<file path="src/rtl/uart_pkg.sv">
// Shared constants and sizing helper for the UART baud-rate generator.
package uart_pkg;

  localparam int unsigned UART_CNT_W      = 16;
  localparam int unsigned UART_OVERSAMPLE = 16;
  localparam int unsigned UART_DIV_RESET  = 13;

  // Width of a counter that must hold values 0..n-1; never narrower than 1 bit.
  function automatic int unsigned cnt_width(int unsigned n);
    return (n <= 2) ? 1 : $clog2(n);
  endfunction

endpackage

</file>
<file path="src/rtl/uart_mod_counter.sv">
// Modulo counter: counts 0..term_i while enabled, wraps to 0 and pulses wrap_o on the wrapping edge.
module uart_mod_counter #(
  parameter int unsigned Width = 16
) (
  input  logic             clk_i,
  input  logic             rst_ni,
  input  logic             en_i,
  input  logic             clr_i,
  input  logic [Width-1:0] term_i,
  output logic             wrap_o
);

  logic [Width-1:0] cnt_q, cnt_d;

  assign wrap_o = en_i & ~clr_i & (cnt_q == term_i);

  always_comb begin
    cnt_d = cnt_q;
    if (clr_i) begin
      cnt_d = '0;
    end else if (en_i) begin
      cnt_d = (cnt_q == term_i) ? '0 : cnt_q + Width'(1);
    end
  end

  always_ff @(posedge clk_i) begin
    if (!rst_ni) begin
      cnt_q <= '0;
    end else begin
      cnt_q <= cnt_d;
    end
  end

endmodule

</file>
<file path="src/rtl/uart_baud_gen.sv">
// Baud-rate tick generator: oversample tick, baud tick and legacy divided clock.
// Optional fractional divisor enabled by defining UART_BAUD_FRAC_EN.
module uart_baud_gen
  import uart_pkg::*;
#(
  parameter int unsigned CNT_W      = UART_CNT_W,
  parameter int unsigned OVERSAMPLE = UART_OVERSAMPLE,
  parameter int unsigned DIV_RESET  = UART_DIV_RESET
) (
  input  logic             clk_in,
  input  logic             rst_n,
  input  logic             en,
  input  logic [CNT_W-1:0] div_val,
  input  logic             div_load,
  input  logic             sync_clr,
`ifdef UART_BAUD_FRAC_EN
  input  logic [3:0]       frac_val,
`endif
  output logic             tick_os,
  output logic             tick_baud,
  output logic             clk_out,
  output logic [CNT_W-1:0] div_cur
);

  localparam int unsigned OsW = cnt_width(OVERSAMPLE);

  logic [CNT_W-1:0] div_q, div_d;
  logic             tick_os_q, tick_os_d;
  logic             tick_baud_q, tick_baud_d;
  logic             clk_q, clk_d;
  logic             cnt_clr;
  logic             pre_en;
  logic             pre_wrap;
  logic             os_wrap;

  assign cnt_clr = div_load | sync_clr;

`ifdef UART_BAUD_FRAC_EN
  logic [3:0] facc_q, facc_d;
  logic       pend_q, pend_d;
  logic [4:0] facc_sum;

  // A carry inserts one idle enabled cycle at the start of the next period.
  assign pre_en   = en & ~pend_q;
  assign facc_sum = {1'b0, facc_q} + {1'b0, frac_val};

  always_comb begin
    facc_d = facc_q;
    pend_d = pend_q;
    if (cnt_clr) begin
      facc_d = '0;
      pend_d = 1'b0;
    end else if (pre_wrap) begin
      facc_d = facc_sum[3:0];
      pend_d = facc_sum[4];
    end else if (en && pend_q) begin
      pend_d = 1'b0;
    end
  end

  always_ff @(posedge clk_in) begin
    if (!rst_n) begin
      facc_q <= '0;
      pend_q <= 1'b0;
    end else begin
      facc_q <= facc_d;
      pend_q <= pend_d;
    end
  end
`else
  assign pre_en = en;
`endif

  uart_mod_counter #(
    .Width (CNT_W)
  ) u_prescale (
    .clk_i  (clk_in),
    .rst_ni (rst_n),
    .en_i   (pre_en),
    .clr_i  (cnt_clr),
    .term_i (div_q),
    .wrap_o (pre_wrap)
  );

  uart_mod_counter #(
    .Width (OsW)
  ) u_oversample (
    .clk_i  (clk_in),
    .rst_ni (rst_n),
    .en_i   (pre_wrap),
    .clr_i  (cnt_clr),
    .term_i (OsW'(OVERSAMPLE - 1)),
    .wrap_o (os_wrap)
  );

  always_comb begin
    div_d       = div_q;
    clk_d       = clk_q;
    tick_os_d   = 1'b0;
    tick_baud_d = 1'b0;
    if (div_load) begin
      div_d = div_val;
      clk_d = 1'b0;
    end else if (!sync_clr) begin
      tick_os_d   = pre_wrap;
      tick_baud_d = os_wrap;
      if (pre_wrap) begin
        clk_d = ~clk_q;
      end
    end
  end

  always_ff @(posedge clk_in) begin
    if (!rst_n) begin
      div_q       <= CNT_W'(DIV_RESET);
      tick_os_q   <= 1'b0;
      tick_baud_q <= 1'b0;
      clk_q       <= 1'b0;
    end else begin
      div_q       <= div_d;
      tick_os_q   <= tick_os_d;
      tick_baud_q <= tick_baud_d;
      clk_q       <= clk_d;
    end
  end

  assign tick_os   = tick_os_q;
  assign tick_baud = tick_baud_q;
  assign clk_out   = clk_q;
  assign div_cur   = div_q;

endmodule

</file>
<file path="config.mk">
export PLATFORM = asap7
export DESIGN_NAME = uart_baud_gen
export DESIGN_NICKNAME = d
export VERILOG_FILES = /design/src/rtl/uart_pkg.sv /design/src/rtl/uart_mod_counter.sv /design/src/rtl/uart_baud_gen.sv
export SDC_FILE = /design/constraint.sdc
export NUM_CORES = 1
export LEC_CHECK = 0
export BUFFER_PORTS_ARGS = -buffer_cell BUFx2_ASAP7_75t_R
export CAP_MARGIN = 20
export CORE_MARGIN = 0.5
export CORE_UTILIZATION = 55
export CORNER = WC
export DETAILED_ROUTE_END_ITERATION = 6
export GPL_TIMING_DRIVEN = 0
export PLACE_DENSITY = 0.8
export SLEW_MARGIN = 5
export SYNTH_ARGS = -nofsm -noshare
export SYNTH_HDL_FRONTEND = slang
export SYNTH_SLANG_ARGS = --single-unit
</file>
<file path="constraint.sdc">
# times in ps, capacitances in fF
create_clock -name clk_in -period 1110 [get_ports clk_in]
set_clock_uncertainty 15 [all_clocks]
set_input_delay 0 -clock clk_in [delete_from_list [all_inputs] [get_ports clk_in]]
set_output_delay 0 -clock clk_in [all_outputs]
set_load 1 [all_outputs]
</file>
; Yosys cells after proc, flatten, opt, wreduce, memory -nomap -nowiden
; Cells that the tools add are included.
; Widths: inputs -> output; s select.
[op_classes]
muxes = 2
n_addsub = 2
eq_ne = 2
reduce_logical = 4
bitwise_logic = 9
[ops]
columns = cell, n
row1 = $add 16x1->16 const B, 1
row2 = $eq 16x16->1, 1
row3 = $mux 16, 1
row4 = $add 4x1->4 const B, 1
row5 = $and 1x1->1, 4
row6 = $eq 4x4->1 const B, 1
row7 = $mux 4, 1
row8 = $not 1->1, 4
row9 = $reduce_or 2->1, 2
row10 = $reduce_or 3->1, 1
row11 = $reduce_and 2->1, 1
row12 = $or 1x1->1, 1
[word_totals]
wordCells = 25
inputBits = 21
reg_bits = 39
out_inout_bits = 19

; Logic depth before layout (Yosys ltp)
; Gate-level depths: netlist (run 1).
[logic_depth]
word_depth = 6
mapped_depth = 7
depth_no_buf = 6

; By module
; From an unflattened synthesis (run 1), not the netlist that was laid out.
[hier_totals]
hier_cells = 224
hier_area_um2 = 30.079
[modules_own_cells]
columns = module, area_per_inst_um2, n_inst, seq_area_each_um2, cells_each
row1 = uart_mod_counter at u_prescale, 13.851, 1, 4.666, 99
row2 = uart_baud_gen, 12.889, 1, 5.540, 100
row3 = uart_mod_counter at u_oversample, 3.339, 1, 1.166, 25

; Least setup slack after synthesis (run 1)
; Ideal clock, no wire load.
[synth_path]
path_kind = flip-flop to flip-flop
start = register u_prescale.cnt_q[0]
end = register u_prescale.cnt_q[10]
path_stages_with_launch = 7
t_arrival_ps = 440.3
path_slack_ps = 627.1
period_less_slack_ps = 482.9
path_buffers = 1
setup_ps = 27.6
t_required_ps = 1067.4
cell_sequence = DFFHQNx1 OR5x2 OR5x1 BUFx6f OR3x1 XOR2x2 AND2x4
[synth_via]
elab_chain_len = 2
elab_cells_between_ends = 3
classes_between = add/sub (1) / eq/ne (1) / mux (1)
[synth_lines]
columns = item, line
row1 = start: declaration, uart_mod_counter.sv:13  ; logic [Width-1:0] cnt_q, cnt_d;
row2 = start signal: assignment, uart_mod_counter.sv:30  ; cnt_q <= cnt_d;
row3 = $add 16x1->16 / $eq 16x16->1 (equally long branches), uart_mod_counter.sv:22  ; cnt_d = (cnt_q == term_i) ? '0 : cnt_q + Width'(1);
row4 = $mux 16 *, uart_mod_counter.sv:22
; Every way passes the cells marked *; elsewhere a longest branch is shown, timed or not.
; A chain may end at the register's enable or synchronous reset.

; Final worst setup path (run 1)
; Same ends and word-level chain as after synthesis.

==> flow_summary.ini, run 1 <==
[floorplan]
die-area_um2 = 65.7
fp.coreArea_um2 = 49.3
ios = 40
dieHeight_um = 8.11
die_w_um = 8.11
initial_utilization_pct = 56.4
fp-row-count = 26

[timing]
post-route-period-util_pct = 46.1
tightestPinTransition_ps = 103
fin_crit_ps = 511
hold_violations = 0
fin_setup_tns_ps = 0
rsz0062_at_grt = no
drv_slew = 0
setup_viol = 0
slew_headroom_pct = 67.9
fmax_ghz = 1.96

[cts]
cts_buffer_depth = 2
ctsRootBufferMaster = BUFx2
clk_latency_ps = 79
cts_tree = built
cts_htree_levels = 2
post_cts_resize_count = 0
clk_pin_slew_worst_paths_ps = 54
clock-sinks = 39
cts_buffers = 5

[global_route]
grt_overflow = 0
grt_max_degree = 12
track_usage_pct = 10.6
grt_pass1_vias = 2119
grt_pass1_wl_um = 891

[cells_and_area]
nFillCells = 221
n_antenna_cell = 0
most-common-layout-cells = BUFx2 (116), DFFHQNx1 (39), INVx1 (26), NAND2x1 (23), XNOR2x2 (19)
drive_gt1_share_pct = 57.4
mostFrequentLayoutCell = BUFx2
design_area_um2 = 36.7
nets = 330
area_delta_synth_final_pct = 31.9

[yosys]
ys_types = 25
synth_cells = 211
syn-cell-area_um2 = 27.8
ys_top_cells_by_area = DFFHQNx1 (41%), XNOR2x2 (11%), NAND2x1 (7.2%)
yosys.area.top_type = DFFHQNx1
synth_seq_area_share_pct = 40.9
synth_top_area_share_pct = 40.9
syn_nets = 232
synth_area_per_cell_um2 = 0.132
ys_warn_count = 1
ys_ff_latch = 39

[min_path]
min_path_type = input port to flip-flop

[critical_path]
end_kind = flip-flop
cp_cell_sequence = OR5x2 > OR5x1 > BUFx6f > OR3x1 > XOR2x2 > AND2x4
crit_type = flip-flop to flip-flop
crit_family = simple AND/OR/NAND/NOR gates
path_max_fanout = 10
slowest_stage = DFFHQNx1
critPathMaxStageDelay_ps = 116
cp.arrival_ps = 554
crit_required_ps = 1153
critPathLaunchType = flip-flop
path_buf_inv = 1

[run]
cap_violations = 0

[placement]
portBuffers = 39
finalWeightedCongestion = 0.502
place_area_um2 = 32.1
hpwlAfterDp_um = 333

[routing]
route.m3.wl_um = 267
drt_iter0_drc = 20
via_per_inst = 5.96
drtPass1Iterations = 4
routed_wl_um = 523
drtAntennaViolNets = 0
wl_per_cell_um = 1.44
wl_m4_um = 40
via_count = 2157
wl_m2_um = 199
drc = 0

[power_and_ir_drop]
peakVddDrop_v = 0.000479
power_w = 0.0000637
power.density_nw_per_um2 = 1740
p_leak_nw = 463

[outcome]
outcome = completed
## cell usage after synthesis, drive strengths merged
cell    number
AND2        10
AND3        16
AND4         6
AND5         2
AO21         4
AOI21        2
BUF         19
DFFHQN      39
INV         27
NAND2       23
OA211       13
OAI21        6
OR2          8
OR3         10
OR4          1
OR5          2
XNOR2       19
XOR2         4
## worst paths after layout
kind / startpoint / cells after the start / slack, ps / endpoint
max: u_prescale.cnt_q[0] / 6 / 599 / u_prescale.cnt_q[10]
min: rst_n / 4 / 4 / u_oversample.cnt_q[2]
max reg2reg: u_prescale.cnt_q[0] / 6 / 599 / u_prescale.cnt_q[10]
min reg2reg: u_oversample.cnt_q[3] / 2 / 84 / tick_baud
## worst reg2reg max path, delay by kind of cell, from the launching register on
kind | cells | stage delay [ps]
buffers and inverters | 1 | 40
flip-flops | 1 | 116
AND/OR/NAND/NOR | 4 | 267
XOR/XNOR | 1 | 52
## cell families (layout without fill, tap and decap cells)
group | after synthesis | in the layout | share of synthesized area (%)
and+or+nand+nor | 78 | 78 | 26.1
buffers and inverters | 46 | 145 | 9.60
DFF | 39 | 39 | 40.9
AOI/OAI and AO/OA | 25 | 25 | 10.1
xor gates and xnor gates | 23 | 23 | 13.3
## layer usage
layer | GRT usage, % | vias up | part of all wire, %
M3 | 21.7 | 139 | 51
M1 | - | 872 | -
M5 | 3.15 | 0 | 3.1
M7 | 0 | - | 0
M2 | 24.0 | 1119 | 38
M4 | 2.76 | 27 | 7.6
M6 | 0 | 0 | 0
## what timing repair did
action | CTS | global route
hold buffers | 52 | 0
setup buffers | 0 | 0
hold endpoints to repair | 29 | 0
## layout make-up
cell class	instances	area, um^2	share of cell area, %
Sequential cell	39	11.4	31.0
Timing Repair Buffer	91	6.63	18.1
Clock buffer	8	0.714	1.95
Tap cell	52	1.52	4.14
Buffer	19	1.46	3.98
Inverter	27	1.21	3.30
Multi-Input combinational cell	126	13.7	37.5
## through the flow
stage | hold slack [ps] | worst slack [ps] | cells | util (%)
after floorplan | 9.36 | 627 | 211 | -
after global placement | 54.9 | 613 | 302 | 65.2
after detailed placement | 56.4 | 611 | 302 | 65.2
after CTS | 1.75 | 601 | 362 | 74.4
after global routing | 4.40 | 590 | 362 | 74.4
final | 4.04 | 599 | 362 | 74.4
## flip-flops by register name, indices dropped and copies added (netlist names)
signal / count
clk_out: 1
u_oversample.cnt_q: 4
div_cur: 16
tick_baud: 1
tick_os: 1
u_prescale.cnt_q: 16
## where the power goes
part	internal, W	switching (W)	leakage, nW	total, W
sequential	0.0000334	0.00000109	105	0.0000346
combinational	0.00000672	0.00000385	347	0.0000109
clock	0.00000791	0.0000103	10.8	0.0000182
total	0.0000480	0.0000152	463	0.0000637
Power figures use the tool's default switching activity.
==> run 2: changes to the inputs <==
Clock period 1110 ps to 485 ps, I/O delays scaled along.
==> flow_summary.ini, run 2 (same netlist as run 1, synthesis figures left out) <==
[outcome]
outcome = completed

[cts]
cts_tree = built
clk_pin_slew_worst_paths_ps = 54
cts_htree_levels = 2
cts_buffer_depth = 2
clock-sinks = 39
ctsRootBufferMaster = BUFx2
clk_latency_ps = 81
cts_buffers = 5

[floorplan]
dieHeight_um = 8.11
die-area_um2 = 65.7
fp-row-count = 26
die_w_um = 8.11
initial_utilization_pct = 56.4
fp.coreArea_um2 = 49.3
ios = 40

[critical_path]
path_buf_inv = 1
crit_family = simple AND/OR/NAND/NOR gates
end_kind = flip-flop
cp_cell_sequence = OR5x2 > OR5x1 > BUFx6f > OR3x1 > XOR2x2 > AND2x4
path_max_fanout = 9
crit_required_ps = 529
cp.arrival_ps = 523
crit_type = flip-flop to flip-flop
critPathMaxStageDelay_ps = 98
critPathLaunchType = flip-flop
slowest_stage = DFFHQNx1

[timing]
setup_viol = 0
drv_slew = 0
fin_setup_tns_ps = 0
fin_crit_ps = 479
post-route-period-util_pct = 98.7
fmax_ghz = 2.09
finalWorstSetupSlack_ps = 6.10
hold_violations = 0
tightestPinTransition_ps = 101
slew_headroom_pct = 68.5

[cells_and_area]
nFillCells = 206
drive_gt1_share_pct = 59.8
mostFrequentLayoutCell = BUFx2
nets = 346
most-common-layout-cells = BUFx2 (129), DFFHQNx1 (39), INVx1 (26), NAND2x1 (23), XNOR2x2 (19)
stdcell_count = 378
area_delta_synth_final_pct = 36.5
n_antenna_cell = 0

[power_and_ir_drop]
pwr-share-comb_pct = 17.1
peakVddDrop_v = 0.00109
p_leak_nw = 493
power_w = 0.000146
intPower_w = 0.000110
share_seq_of_total_power_pct = 54.1
power.density_nw_per_um2 = 3850
p_clk_share_pct = 28.8
netSwitchingFraction_pct = 24.2
switchingPower_w = 0.0000353

[placement]
dp_slack_ps = -13.8
hpwlAfterDp_um = 333
portBuffers = 39
finalWeightedCongestion = 0.502
dp.cells = 302

[global_route]
grt_overflow = 0
track_usage_pct = 10.8
grt_pass1_wl_um = 905
grt_max_degree = 12
grt_pass1_vias = 2140

[routing]
drt_iter0_drc = 24
drc = 0
wl_m2_um = 211
wl_per_cell_um = 1.44
drtPass1Iterations = 3
wl_m4_um = 42
via_count = 2243
via_per_inst = 5.93
routed_wl_um = 546
drtAntennaViolNets = 0
route.m3.wl_um = 275

[run]
cap_violations = 0

[min_path]
min_path_type = input port to flip-flop
==> run 2: cell count changes in the layout (fill, tap and decap cells not counted) <==
cell	previous run	this run
AND4x1	5	4
BUFx2	116	129
BUFx6f	1	2
AND4x2	1	2
BUFx3	0	2
==> run 2: metrics by stage <==
stage / hold WS [ps] / cell area, um^2 / utilization (%)
5_1_grt: 3.46 / 37.9 / 77.0
6_report: 3.03 / 37.9 / 77.0
3_5_place_dp: 56.4 / 32.1 / 65.2
2_1_floorplan: 9.36 / 27.8 / -
3_3_place_gp: 54.9 / 32.1 / 65.2
4_1_cts: 1.75 / 37.2 / 75.4
==> run 2: worst min-delay path: cells and delay by family <==
family,cells,cell delay (ps)
buffers and inverters,2,60
AND/OR/NAND/NOR,2,66
==> run 2: worst paths after layout <==
| check | cells past startpoint | startpoint | endpoint | slack [ps] |
|---|---|---|---|---|
| worst min-delay path | 4 | rst_n | u_oversample.cnt_q[2] | 3 |
| worst min register to register | 2 | u_oversample.cnt_q[3] | tick_baud | 84 |
| worst max-delay path | 6 | u_prescale.cnt_q[0] | u_prescale.cnt_q[10] | 6 |
| worst max register to register | 6 | u_prescale.cnt_q[0] | u_prescale.cnt_q[10] | 6 |
==> run 2: layout make-up <==
| cell class | count | area [um^2] | area share (%) |
|---|---|---|---|
| multi-input cells | 126 | 13.8 | 36.3 |
| inverters | 27 | 1.21 | 3.19 |
| plain buffers | 19 | 1.53 | 4.04 |
| well taps | 52 | 1.52 | 4.00 |
| repair buffers | 107 | 7.83 | 20.6 |
| flip-flops and latches | 39 | 11.4 | 30.0 |
| clock buffers | 8 | 0.714 | 1.88 |
==> run 2: repair_timing <==
| item | in CTS | in global routing |
|---|---|---|
| gates resized for setup | 0 | 3 |
| hold buffers | 52 | 0 |
| setup endpoints to repair | 7 | 9 |
| cloned | 0 | 0 |
| setup buffers | 7 | 9 |
| pin swaps | 2 | 3 |
| hold endpoints to repair | 29 | 0 |
==> run 2: power by group through the flow <==
stage / Clock, W / Sequential (W) / Combinational [W]
after floorplan: 0 / 0.0000818 / 0.0000129
after global placement: 0 / 0.0000822 / 0.0000185
after detailed placement: 0 / 0.0000822 / 0.0000186
after CTS: 0.0000420 / 0.0000789 / 0.0000241
after global routing: 0.0000437 / 0.0000792 / 0.0000260
final: 0.0000420 / 0.0000790 / 0.0000249
==> run 2: layer usage <==
layer / share of wire, % / track usage, % / up-vias
M5: 3.1 / 3.41 / 0
M1: - / - / 904
M3: 50 / 21.5 / 133
M7: 0 / 0 / -
M2: 39 / 24.7 / 1177
M6: 0 / 0 / 0
M4: 7.7 / 2.82 / 29
==> run 3: changes to the inputs <==
Settings changed: REMOVE_ABC_BUFFERS from default to 1.
Clock period 485 ps to 600 ps, I/O delays scaled along.
==> flow_summary.ini, run 3 (same netlist as run 1, synthesis figures left out) <==
[routing]
drtAntennaViolNets = 0
routed_wl_um = 456
drc = 0
via_count = 1955
wl_m2_um = 179
route.m3.wl_um = 235
drtPass1Iterations = 2
wl_per_cell_um = 1.31
via_per_inst = 5.62
drt_iter0_drc = 21
wl_m4_um = 30

[cells_and_area]
ff_latch_area_um2 = 11.4
nFillCells = 252
n_antenna_cell = 0
multi_input_area_um2 = 13.7
nets = 318
most-common-layout-cells = BUFx2 (103), DFFHQNx1 (39), INVx1 (25), NAND2x1 (23), XNOR2x2 (19)
drive_gt1_share_pct = 55.7
area_delta_synth_final_pct = 28.1
design_area_um2 = 35.6
mostFrequentLayoutCell = BUFx2
fin_util_pct = 72.2

[global_route]
grt_overflow = 0
grt_pass1_wl_um = 783
grt_max_degree = 21
track_usage_pct = 9.21
grt_pass1_vias = 2015

[cts]
clock-sinks = 39
clk_latency_ps = 77
postCtsSetupRepairBufs = 0
cts_htree_levels = 2
cts_buffer_depth = 2
post_cts_resize_count = 0
clk_pin_slew_worst_paths_ps = 49
ctsRootBufferMaster = BUFx2
cts_tree = built
cts_buffers = 5

[power_and_ir_drop]
p_leak_nw = 443
power.density_nw_per_um2 = 3040
peakVddDrop_v = 0.000770

[critical_path]
crit_required_ps = 642
path_max_fanout = 11
end_kind = flip-flop
cp.arrival_ps = 597
crit_type = flip-flop to flip-flop
critPathMaxStageDelay_ps = 126
cp_cell_sequence = OR5x2 > OR5x1 > OR4x1 > XOR2x2 > AND2x4
critPathLaunchType = flip-flop
slowest_stage = OR5x1

[outcome]
outcome = completed

[timing]
drv_slew = 0
slew_headroom_pct = 43.3
rsz0062_at_grt = no
hold_violations = 0
holdWs_ps = 8.44
fin_crit_ps = 554
post-route-period-util_pct = 92.4
finalWorstSetupSlack_ps = 45.7
fmax_ghz = 1.80
fin_setup_tns_ps = 0
setup_viol = 0
tightestPinTransition_ps = 181

[floorplan]
fp-row-count = 26
die_w_um = 8.11
fp.coreArea_um2 = 49.3
ios = 40
die-area_um2 = 65.7
dieHeight_um = 8.11
initial_utilization_pct = 56.4

[placement]
portBuffers = 39
dp_slack_ps = 53.8
hpwlAfterDp_um = 313
place_area_um2 = 30.9
finalWeightedCongestion = 0.519

[min_path]
min_path_type = input port to flip-flop

[run]
cap_violations = 0
[run 3: metal layers]
layer	global-route usage, %	vias up	part of all wire (%)
M1	-	846	-
M2	18.8	1013	39
M3	20.1	75	52
M4	3.20	21	6.6
M5	2.30	0	2.2
M6	0	0	0
M7	0	-	0
[run 3: where the power goes]
part	internal (W)	switching, W
logic	0.0000120	0.00000655
clock network	0.00000797	0.0000177
registers	0.0000618	0.00000196
[run 3: metrics by stage]
step	cells	total power [W]
CTS	348	0.000108
global route	348	0.000111
floorplan	192	0.0000749
finish	348	0.000108
detailed placement	284	0.0000801
global placement	283	0.0000798
[run 3: what timing repair did]
item,CTS,global route
endpoints found under the hold margin,25,0
endpoints found under the setup margin,0,0
hold buffers,58,0
[run 3: area by class of cell]
| class | instances | share of cell area [%] |
|---|---|---|
| Inverter | 27 | 3.44 |
| Sequential cell | 39 | 31.9 |
| Timing Repair Buffer | 98 | 20.5 |
| Tap cell | 52 | 4.26 |
| Clock buffer | 6 | 1.23 |
| Multi-Input combinational cell | 126 | 38.6 |
[run 3: final timing paths]
| path | start | slack, ps | depth (start not counted) | to |
|---|---|---|---|---|
| hold / removal | en | 8 | 4 | u_prescale.cnt_q[0] |
| setup reg to reg | u_prescale.cnt_q[0] | 46 | 5 | u_prescale.cnt_q[14] |
| hold reg to reg | u_oversample.cnt_q[1] | 65 | 1 | u_oversample.cnt_q[1] |
| setup / recovery | u_prescale.cnt_q[0] | 46 | 5 | u_prescale.cnt_q[14] |
[run 3: critical path: cells and delay by family (launching register included)]
family | cells | cell delay, ps
xor+xnor | 1 | 61
flops | 1 | 112
simple gates | 4 | 345
